$ cat src/rtl/gate_test_sequencer.sv
// gate_test_sequencer: steps a 3-input gate through {a,b,c}=0..7 and checks each output against EXPECT (rev 1.0).
// Optional macro GATE_SEQ_HALT_ON_FAIL_EN: stop at the first mismatching vector instead of running all eight.
`default_nettype none

module gate_test_sequencer #(
  parameter int unsigned SETTLE_CYCLES = 4,
  parameter logic [7:0]  EXPECT        = 8'h7F
) (
  input  logic       clk,
  input  logic       rst_n,
  input  logic       start,
  input  logic       dut_out,
  output logic       drv_a,
  output logic       drv_b,
  output logic       drv_c,
  output logic [2:0] step,
  output logic       busy,
  output logic       done,
  output logic       pass,
  output logic [7:0] obs_vec,
  output logic [7:0] fail_vec
);

  localparam logic [1:0] c_IDLE   = 2'd0;
  localparam logic [1:0] c_SETTLE = 2'd1;
  localparam logic [1:0] c_SAMPLE = 2'd2;
  localparam logic [1:0] c_DONE   = 2'd3;

  localparam logic [7:0] c_CNT_LAST = 8'(SETTLE_CYCLES - 1);

  logic [1:0] state_q, state_d;
  logic [2:0] step_q, step_d;
  logic [7:0] cnt_q, cnt_d;
  logic [7:0] obs_q, obs_d;
  logic [7:0] fail_q, fail_d;
  logic       w_mismatch;

  assign w_mismatch = (dut_out != EXPECT[step_q]);

  always_ff @(posedge clk or negedge rst_n) begin
    if (!rst_n) begin
      state_q <= c_IDLE;
      step_q  <= 3'd0;
      cnt_q   <= 8'd0;
      obs_q   <= 8'h00;
      fail_q  <= 8'h00;
    end else begin
      state_q <= state_d;
      step_q  <= step_d;
      cnt_q   <= cnt_d;
      obs_q   <= obs_d;
      fail_q  <= fail_d;
    end
  end

  always_comb begin
    state_d = state_q;
    step_d  = step_q;
    cnt_d   = cnt_q;
    obs_d   = obs_q;
    fail_d  = fail_q;
    case (state_q)
      c_IDLE, c_DONE: begin
        if (start) begin
          state_d = c_SETTLE;
          step_d  = 3'd0;
          cnt_d   = 8'd0;
          obs_d   = 8'h00;
          fail_d  = 8'h00;
        end
      end
      c_SETTLE: begin
        cnt_d = cnt_q + 8'd1;
        if (cnt_q == c_CNT_LAST) begin
          state_d = c_SAMPLE;
        end
      end
      c_SAMPLE: begin
        obs_d[step_q]  = dut_out;
        fail_d[step_q] = w_mismatch;
`ifdef GATE_SEQ_HALT_ON_FAIL_EN
        if ((step_q == 3'd7) || w_mismatch) begin
`else
        if (step_q == 3'd7) begin
`endif
          state_d = c_DONE;
        end else begin
          // Step only advances here, so gate inputs stay frozen for the whole settle window
          state_d = c_SETTLE;
          step_d  = step_q + 3'd1;
          cnt_d   = 8'd0;
        end
      end
      default: state_d = c_IDLE;
    endcase
  end

  always_comb begin
    busy     = (state_q == c_SETTLE) || (state_q == c_SAMPLE);
    done     = (state_q == c_DONE);
    pass     = (state_q == c_DONE) && (fail_q == 8'h00);
    step     = step_q;
    drv_a    = step_q[2];
    drv_b    = step_q[1];
    drv_c    = step_q[0];
    obs_vec  = obs_q;
    fail_vec = fail_q;
  end

endmodule

`default_nettype wire

$ cat config.mk
export PLATFORM = ihp-sg13g2
export DESIGN_NAME = gate_test_sequencer
export DESIGN_NICKNAME = d
export VERILOG_FILES = /design/src/rtl/gate_test_sequencer.sv
export SDC_FILE = /design/constraint.sdc
export NUM_CORES = 1
export LEC_CHECK = 0
export ABC_AREA = 1
export ABC_CLOCK_PERIOD_IN_PS = 1000
export BUFFER_PORTS_ARGS = -buffer_cell sg13g2_buf_2
export CORE_MARGIN = 20
export CORE_UTILIZATION = 44
export DETAILED_ROUTE_END_ITERATION = 16
export PLACE_DENSITY = 0.7
export SLEW_MARGIN = 20
export SYNTH_ARGS = -nofsm -noshare
export SYNTH_HDL_FRONTEND = slang
export SYNTH_SLANG_ARGS = --single-unit
export TNS_END_PERCENT = 1
$ cat constraint.sdc
create_clock -name clk -period 1 [get_ports clk]
set_input_delay 0.2 -clock clk [delete_from_list [all_inputs] [get_ports clk]]
set_output_delay 0.2 -clock clk [all_outputs]
set_load 0.03 [all_outputs]
Yosys cells after proc, flatten, opt, wreduce, memory -nomap -nowiden
Memories as Yosys holds them, arrays and structs flattened.
Cells that the tools add are included.
- flip-flop bits (word level): 29
- bits in latches: 0
- memory bits (writable): 0
- ROM bits: 8
- input port bits: 4
- output and inout bits: 25
- word-level logic and storage cells: 47
- memories kept: 1
- memories (name ; words ; width ; read ports ; clocked after Yosys merged registers in ; wr ports ; RTL line ; RTL):
    (no name shown) ; 8 ; 1 ; 1 ; 0 ; 0 ; 38 ; assign w_mismatch = (dut_out != EXPECT[step_q]);
- add/subtract/negate cells: 2
- multiply operators: 0
- div/mod/pow operators: 0
- magnitude comparators: 2
- eq/ne operators: 9
- shift-type cells: 0
- multiplexer cells: 17
- bitwise gates (word level): 0
- reduce and logical (&&, ||, !) cells: 11
- operators with widths (operator ; count):
    case mux 8 bit (2 select lines) ; 2
    case mux 8 bit (3 select lines) ; 1
    bitwise mux 8 bit ; 2
    two-way mux 8 bit ; 2
    adder 8 x 1 -> 8 bit, second input constant ; 1
    equality test 8 x 2 -> 1 bit, second input constant ; 1
    zero test 8 bit ; 1
    two-way mux 2 bit ; 3
    two-way mux 3 bit ; 2
    inequality test 2 bit, second input constant ; 3
    case mux 2 bit (3 select lines) ; 1
    case mux 3 bit (2 select lines) ; 1
    AND reduction 2 bit ; 3
    equality test 2 bit, second input constant ; 2
    < comparator 3 x 4 -> 1 bit, second input constant ; 1
    adder 3 x 1 -> 3 bit, second input constant ; 1
    demux 1 bit (select 3 bit) ; 1
    equality test 3 bit, second input constant ; 1
    greater-or-equal comparator 3 x 1 -> 1 bit, second input constant ; 1
    AND reduction 3 bit ; 1
    equality test 2 x 1 -> 1 bit, second input constant ; 1
    logical AND 1 bit ; 2
    zero test 2 bit ; 1
    two-way mux 1 bit ; 2
    other kinds (4) ; 4

Logic depth before layout (Yosys ltp)
Gate-level depths: netlist (run 1).
- word-level depth: 6
- gate-level depth with buffers: 9
- depth with buffers taken out: 9

Worst setup path after synthesis (run 1)
Ideal clock, no wire load.
- path type: register to register
- start: reg step_q[1] (netlist: step[1])
- end: reg fail_q[0] (netlist: fail_vec[0])
- data arrival time: 972 ps
- data required time: 881 ps
- path slack: -91 ps
- cell stages (with the launch flop): 7
- period minus slack after synthesis: 1091 ps
- path through: dfrbpq_1 -> nand2_2 -> inv_1 -> nand3_1 -> o21ai_1 -> nand2_1 -> nand2_1
- word-level cells in the longest chain between the ends: 6
- RTL lines (what ; RTL line ; RTL):
    from (decl) ; 32 ; logic [2:0] step_q, step_d;
    from (signal assigned) ; 49 ; step_q <= step_d;
    < comparator 3 x 4 -> 1 bit (implied by the code) / greater-or-equal comparator 3 x 1 -> 1 bit (equally long branches) ; 80 ; fail_d[step_q] = w_mismatch;
    logical AND 1 bit (implied by the code) ; 80 ;
    two-way mux 1 bit (implied by the code) ; 80 ;
    demux 1 bit (select 3 bit) ; 80 ;
    bitwise mux 8 bit (*) ; 80 ;
    case mux 8 bit (2 select lines) (*) ; 62 ; case (state_q)
    to (signal assigned) ; 52 ; fail_q <= fail_d;
    to (decl) ; 35 ; logic [7:0] fail_q, fail_d;
Every way passes the cells marked *; elsewhere a longest branch is shown, timed or not. The select of a mux whose other input is x is not followed.
A chain may end at the register's enable or synchronous reset.

Worst setup path after layout (run 1)
- start: reg fail_q[5] (netlist: fail_vec[5])
- end: out pass
- word-level cells in the longest chain between the ends: 2
- RTL lines (what ; RTL line ; RTL):
    zero test 8 bit ; 101 ; pass = (state_q == c_DONE) && (fail_q == 8'h00);
    logical AND 1 bit ; 101 ;
    to (decl) ; 19 ; output logic pass,
Every way passes these cells.

==> results.cfg, run 1 <==
[placement]
hpwlAfterDp_um = 3880
place_area_um2 = 2870
place_inst = 211
port_buffers = 28
place_congestion = 0.533

[clock_network]
cts_sinks = 28
ctsRootBufferMaster = buf_4
ctsHoldBuffers = 0
htreeDepth = 2
cts_tree = done
clkLatencyLatePin_ps = 200
clock_path_buffers = 2
cts_buffers = 5
cts.reportedPaths.clkPinSlew_ps = 50

[floorplan]
num_rows = 19
tap_cells = 0
die_h_um = 116
core_um2 = 5410
die-area_um2 = 13400
die_w_um = 116
ios = 29
start_util_pct = 46.4

[global_route]
grt_pass1_wl_um = 8270
grt_max_degree = 9
grt_use_total_pct = 5.45
overflow = 0
antenna_found_initial = 0
grt_pass1_vias = 1315

[setup_path]
end_kind = output pin
path_buf_inv = 1
crit_slowest_cell = dfrbpq_2
timing.critical_path.from = fail_vec[5]
cp_data_arrival_time_ps = 800
critPathMaxFanout = 2
slowest_delay_ps = 200
crit_family = simple AND/OR/NAND/NOR gates
reg2reg_slack_ps = 40
critPathLaunchType = register
rr_startpoint = step[0]
crit_chain = nor4_2 > and3_1 > buf_8
crit_required_ps = 800
path_class = reg2out

[yosys]
syn-instance-count = 170
ys_seq_elements = 28
yosys_warnings = 1
synth.top_cell.area_share_pct = 54.6
synthFlopType = dfrbpq_1
synth_area_um2 = 2510
postSynthAreaPerCell_um2 = 14.8
seq_area_frac_synth_pct = 54.6
yosys.area.top_type = dfrbpq_1
synth.area.top_cells = dfrbpq_1, nand2_1, nand3_1
synthesis.nets = 174
synth_cell_types = 19

[cells_and_area]
layout_common_cells = buf_1, buf_2, nand2_1, dfrbpq_1
fin_cells = 232
drive_above_1_share_pct = 34.9
postLayoutCoreUtil_pct = 59.4
areaGrowthSynthToFinish_pct = 28.0
final_nets = 235
antenna-diode-count = 0
finalInstanceArea_um2 = 3220

[run_status]
violations = negative setup slack
outcome = finished with violations

[sta]
worst_slew_pin_slew_ps = 221
setup_ws_ps = -4.65
slew_violations = 0
fin_hold_ws_ps = 227
max_slew_margin_pct = 91.2
drv_fanout = 0
skew_ps = 4.16
final_hold_viol_count = 0
timing.final.crit_period_ps = 1000
fin_crit_sh_pct = 100
max_freq_mhz = 995
rsz0062_at_grt = true
report.final.setup_viol = 1

[pwr]
comb_power_share_pct = 32.5
p_sw_share_pct = 30.3
p_int_mw = 2.41
p_clk_share_pct = 13.1
p_leak_nw = 151
power_mw = 3.46
powerDensity_nw_per_um2 = 1070
power.switching_mw = 1.05
seqPwrFrac_pct = 54.3
ir_worst_vdd_mv = 10.7

[routing]
drc_errors = 0
vias_per_cell = 5.91
via_count = 1372
drt-initial-drc-count = 118
finalWirelength_um = 5270
drt_pass1_iterations = 4
post_drt_wl_per_cell_um = 22.7
ant_nets = 0

[min_path]
hold_path.class = in2async

[job]
max_cap_viol_count = 0
==> per-stage QoR <==
stage               setup slack, ps  setup TNS [ps]
floorplan                     -3.58           -23.8
global placement               14.9               0
detailed placement             4.10               0
CTS                           -19.9           -19.9
global route                  -57.3            -694
finish                        -4.65           -4.65
==> what timing repair did <==
item,in CTS,in global routing
endpoints found under the setup margin,11,28
setup buffers,3,10
resized for setup,9,29
gates cloned,0,0
pin swaps,2,10
==> flip-flops by register name, summed over array words and instances, names as in the netlist <==
| signal | cells |
|---|---|
| cnt_q | 8 |
| obs_vec | 8 |
| fail_vec | 7 |
| step | 3 |
| state_q | 2 |
==> synth_stat cells (2+ instances only) <==
cell      count
nand2_1      40
dfrbpq_1     28
nand3_1      19
inv_1        18
o21ai_1      16
nor2_1       13
nor3_1        9
a21oi_1       5
buf_1         5
nand2_2       3
nor4_1        3
inv_2         2
nand4_1       2
nor2_2        2
==> worst register-to-register path, stage delays in order (launching register included) <==
cell and delay (ps):
dfrbpq_2 220, nand2_2 70, inv_2 40, nand3_1 140, o21ai_1 130, buf_4 150, nand2_2 50, nand2_2 30
==> kinds of logic after synthesis <==
| kind of cell | after synthesis | share of synthesized area (%) |
|---|---|---|
| buffers and inverters | 27 | 6.71 |
| AOI/OAI and AO/OA | 21 | 7.58 |
| DFF | 28 | 54.6 |
| and+or+nand+nor | 94 | 31.1 |
==> layout make-up <==
| type | instances | area [µm²] |
|---|---|---|
| flip-flops and latches | 28 | 1390 |
| fillers | 307 | 2200 |
| repair buffers | 60 | 521 |
| multi-input cells | 115 | 1090 |
| clock buffers | 8 | 94.3 |
| inverters | 21 | 129 |
==> per-layer routing <==
layer,vias to the layer above,track usage (%),wire (µm)
Metal5,-,0,0
Metal3,25,8.24,2300
Metal1,699,-,-
Metal4,0,0,129
Metal2,648,14.3,2840
==> power groups by stage <==
| stage | clock network (mW) | logic (mW) | registers (mW) |
|---|---|---|---|
| global placement | 0 | 0.954 | 1.87 |
| global route | 0.509 | 1.23 | 1.89 |
| finish | 0.453 | 1.12 | 1.88 |
| CTS | 0.470 | 1.02 | 1.86 |
| floorplan | 0 | 0.552 | 1.95 |
| detailed placement | 0 | 0.966 | 1.88 |
==> worst paths after layout <==
kind | endpoint | cells after the start
worst max-delay path | pass | 3
worst min-delay path | cnt_q[5] | 1
worst max register to register | fail_vec[1] | 7
worst min register to register | obs_vec[4] | 2
max in group asynchronous | fail_vec[6] | 2
min in group clk | obs_vec[4] | 3
(Power assumes the default switching activity.)
==> run 2, diff against run 1 <==
--- a/config.mk
+++ b/config.mk
@@ -13,3 +13,3 @@
 export DETAILED_ROUTE_END_ITERATION = 16
-export PLACE_DENSITY = 0.7
+export PLACE_DENSITY = 0.73
 export SLEW_MARGIN = 20
==> constraint.sdc (replaced) <==
create_clock -name clk -period 1 [get_ports clk]
set_input_delay 0.05 -clock clk [delete_from_list [all_inputs] [get_ports clk]]
set_output_delay 0.05 -clock clk [all_outputs]
set_load 0.03 [all_outputs]
==> run 2 against run 1 <==
The flow now finishes without violations; global-route usage down 0.48 points; hold slack worse by 160 ps; critical path type is now reg2reg; clock skew is 1.7 ps higher; via count decreased by 7.5%; die area unchanged; critical path depth grew 5.
==> results.cfg, run 2 (synthesis results as in run 1) <==
[pwr]
ir_worst_vdd_mv = 13.2
p_leak_nw = 161
powerDensity_nw_per_um2 = 1090

[routing]
drc_errors = 0
ant_nets = 0
finalWirelength_um = 4820
drt-initial-drc-count = 77
via_count = 1269
vias_per_cell = 5.82
drt_pass1_iterations = 4
post_drt_wl_per_cell_um = 22.1

[clock_network]
clkLatencyLatePin_ps = 200
cts.reportedPaths.clkPinSlew_ps = 50
ctsRootBufferMaster = buf_4
clock_path_buffers = 2
cts_sinks = 28
cts_tree = done
cts_buffers = 5
ctsHoldBuffers = 0
htreeDepth = 2

[cells_and_area]
layout_common_cells = nand2_1, buf_2, dfrbpq_1, nand3_1, inv_1
final_nets = 221
fin_cells = 218
antenna-diode-count = 0
areaGrowthSynthToFinish_pct = 21.1
finalInstanceArea_um2 = 3040
layout_commonest_cell = nand2_1
drive_above_1_share_pct = 28.0
fill_cells = 315

[sta]
max_slew_margin_pct = 91.0
fin_crit_sh_pct = 97.2
slew_violations = 0
worst_slew_pin_slew_ps = 225
drv_fanout = 0
report.final.setup_viol = 0
skew_ps = 5.91
final_hold_viol_count = 0
rsz0062_at_grt = true
fin_hold_ws_ps = 68.9
timing.final.crit_period_ps = 972
setup_ws_ps = 28.4
max_freq_mhz = 1030

[placement]
place_inst = 208
place_ws_ps = -12.5
hpwlAfterDp_um = 3630
place_area_um2 = 2870
place_congestion = 0.546
port_buffers = 28

[floorplan]
die-area_um2 = 13400
die_h_um = 116
die_w_um = 116
num_rows = 19
start_util_pct = 46.4
ios = 29
tap_cells = 0
core_um2 = 5410

[global_route]
grt_pass1_wl_um = 7440
grt_max_degree = 9
antenna_found_initial = 0
overflow = 0
grt_use_total_pct = 4.96
grt_pass1_vias = 1274

[run_status]
outcome = finished clean

[job]
max_cap_viol_count = 0

[setup_path]
critPathMaxFanout = 6
path_class = reg2reg
critPathLaunchType = register
cp_data_arrival_time_ps = 1050
end_kind = register
crit_required_ps = 1080

[min_path]
hold_path.class = in2reg
-- run 2: changes by cell type in the layout (fill, tap and decap cells not counted), moves of 4 or more --
cell / change
buf_1: -15
dfrbpq_1: +4
dfrbpq_2: -4
nand2_1: +13
nand2_2: -13
-- run 2: stage by stage --
stage                     TNS [ps]  utilization, %  total power [mW]
final                            0            56.2              3.33
after global routing          -376            56.2              3.50
after CTS                    -15.1            54.9              3.30
after detailed placement     -71.6            53.1              2.85
after global placement           0            53.1              2.83
after floorplan              -23.8               -              2.50
-- run 2: power by group --
| group | internal, mW | switching [mW] |
|---|---|---|
| clock network | 0.219 | 0.241 |
| logic | 0.340 | 0.668 |
| registers | 1.77 | 0.0832 |
| total | 2.33 | 0.993 |
-- run 2: cell type report --
cell class	instances	area [µm²]	share of cell area, %
Clock buffer	8	94.3	3.10
Inverter	21	125	4.11
Multi-Input combinational cell	115	1030	33.8
Sequential cell	28	1380	45.3
Timing Repair Buffer	46	415	13.7
-- run 2: path summary, 6_finish.rpt --
path | start | end | slack, ps | cells past startpoint
worst max-delay path | state_q[0] | step[2] | 30 | 8
worst min-delay path | dut_out | obs_vec[4] | 70 | 3
worst max register to register | state_q[0] | step[2] | 30 | 8
worst min register to register | obs_vec[3] | obs_vec[3] | 300 | 2
max in group asynchronous | rst_n | step[2] | 620 | 2
min in group asynchronous | rst_n | cnt_q[0] | 90 | 1
-- run 2: critical path: stages, from the launching register on --
cell	delay, ps
dfrbpq_2	210
inv_4	30
nor2_2	60
inv_2	40
nand3_1	60
nand2_2	130
nor2_2	170
nand2_2	80
a21oi_2	60
-- run 2: what timing repair did --
item	CTS	global route
setup buffers	0	2
pin swaps	1	5
cloned	0	0
setup endpoints to repair	13	25
resized for setup	2	11
-- run 2: metal layers --
layer	track usage, %	wire (µm)
Metal5	0	0
Metal2	12.5	2640
Metal3	7.90	2100
Metal4	0	81
==> run 3, diff against run 2 <==
CELL_PAD_IN_SITES_DETAIL_PLACEMENT = 0   (was unset)
CELL_PAD_IN_SITES_GLOBAL_PLACEMENT = 1   (was unset)
CORE_UTILIZATION = 38   (was 44)
PLACE_DENSITY = 0.79   (was 0.73)
SETUP_SLACK_MARGIN = 0.15   (was unset)
==> run 3 against run 2 <==
Hold slack barely moved; sequential power is essentially flat; design area grew 4.9%; via count is 2.8% higher; highest routed layer unchanged.
==> results.cfg, run 3 (synthesis results as in run 1) <==
[run_status]
outcome = finished clean

[routing]
drc_errors = 0
drt_pass1_iterations = 4
finalWirelength_um = 5060
drt-initial-drc-count = 43
via_count = 1304
vias_per_cell = 5.60
ant_nets = 0
post_drt_wl_per_cell_um = 21.7

[global_route]
antenna_found_initial = 0
grt_max_degree = 9
overflow = 0
grt_use_total_pct = 5.00
grt_pass1_vias = 1380
grt_pass1_wl_um = 8220

[cells_and_area]
fill_cells = 359
layout_common_cells = nand2_1, buf_2, buf_1, dfrbpq_1, nand3_1
final_nets = 236
drive_above_1_share_pct = 30.5
antenna-diode-count = 0
seqCellArea_um2 = 1380
areaGrowthSynthToFinish_pct = 27.0
layout_commonest_cell = nand2_1
multiInputGateArea_um2 = 1060

[setup_path]
rr_startpoint = state_q[0]
end_kind = register
critPathMaxFanout = 7
timing.critical_path.from = state_q[0]
critPathLaunchType = register
reg2reg_slack_ps = 40
path_class = reg2reg
cp_data_arrival_time_ps = 1040
reg2regPathDepth = 8
crit_required_ps = 1080
r2r-end = fail_vec[4]

[sta]
setup_ws_ps = 43.9
max_slew_margin_pct = 90.9
slew_violations = 0
fin_crit_sh_pct = 95.6
report.final.setup_viol = 0
worst_slew_pin_slew_ps = 228
final_hold_viol_count = 0
drv_fanout = 0
skew_ps = 4.47
max_freq_mhz = 1050
timing.final.crit_period_ps = 956
rsz0062_at_grt = true
fin_tns_setup_ps = 0

[pwr]
powerDensity_nw_per_um2 = 1100
seqPwrFrac_pct = 53.2
comb_power_share_pct = 33.7
p_int_mw = 2.44
ir_worst_vdd_mv = 14.6
power.switching_mw = 1.07
p_leak_nw = 200
p_clk_share_pct = 13.1
p_sw_share_pct = 30.4

[clock_network]
htreeDepth = 2
clock_path_buffers = 2
clkLatencyLatePin_ps = 200
ctsHoldBuffers = 0
cts_buffers = 5
cts_sinks = 28
cts_tree = done
cts.reportedPaths.clkPinSlew_ps = 50
ctsRootBufferMaster = buf_4

[min_path]
hold_path.class = in2reg
worstHoldStart = dut_out
worst_hold_path.endpoint = obs_vec[0]
hold_depth = 3

[placement]
place_congestion = 0.482
port_buffers = 28
place_ws_ps = -26.4
hpwlAfterDp_um = 3870

[floorplan]
core_um2 = 6130
die_w_um = 121
ios = 29
die_h_um = 121
die-area_um2 = 14700
tap_cells = 0
start_util_pct = 41.0
num_rows = 20

[job]
max_cap_viol_count = 0
run 3: cell types whose count changed in the layout (fill, tap and decap cells not counted), sizes merged:
| cell | before | now |
|---|---|---|
| buf | 54 | 69 |
run 3: stage by stage:
step	utilization [%]	cell area (µm²)	hold slack (ps)	total power, mW	instances
after floorplan	-	2520	147	2.50	170
after global placement	47.3	2900	274	2.87	215
after detailed placement	47.3	2900	275	2.89	215
after CTS	50.5	3100	61.7	3.43	232
after global routing	52.0	3190	67.8	3.71	233
final	52.0	3190	68.4	3.51	233
run 3: metal layers:
layer | track usage (%) | vias to the layer above | wire length [µm]
Metal5 | 0 | - | 0
Metal4 | 0 | 0 | 50
Metal3 | 8.70 | 8 | 2430
Metal2 | 11.6 | 598 | 2580
Metal1 | - | 698 | -
run 3: worst max-delay path by stage:
stage / to / slack [ps] / depth (start not counted)
detailed placement: cnt_q[2] / -30 / 7
floorplan: fail_vec[0] / -0.8 / 6
global placement: fail_vec[4] / 20 / 7
global route: step[0] / -50 / 8
finish: fail_vec[4] / 40 / 8
CTS: step[2] / 50 / 9
run 3: critical path, cell delays in order (launching register included):
cell	delay, ps
dfrbpq_2	200
inv_4	30
nand2_2	70
inv_2	40
nand3_1	130
o21ai_1	120
buf_2	130
nand2_1	80
nand2_1	40
run 3: final cells by class:
| type | instances | share of cell area (%) |
|---|---|---|
| inverter | 21 | 4.04 |
| clock buffer | 8 | 2.96 |
| timing repair buffer | 61 | 16.5 |
| sequential | 28 | 43.2 |
| multi-input combinational | 115 | 33.3 |
run 3: what timing repair did:
| item | 4_1_cts | 5_1_grt |
|---|---|---|
| endpoints found under the setup margin | 29 | 30 |
| hold endpoints to repair | 0 | 0 |
| pin swaps | 6 | 3 |
| setup buffers | 9 | 1 |
| gates resized for setup | 9 | 19 |
| cloned | 0 | 0 |
run 3: power groups by stage:
stage	Sequential, mW	Clock, mW	Combinational [mW]
floorplan	1.95	0	0.553
global placement	1.87	0	1.00
detailed placement	1.88	0	1.01
CTS	1.86	0.476	1.10
global route	1.88	0.516	1.31
finish	1.86	0.459	1.18
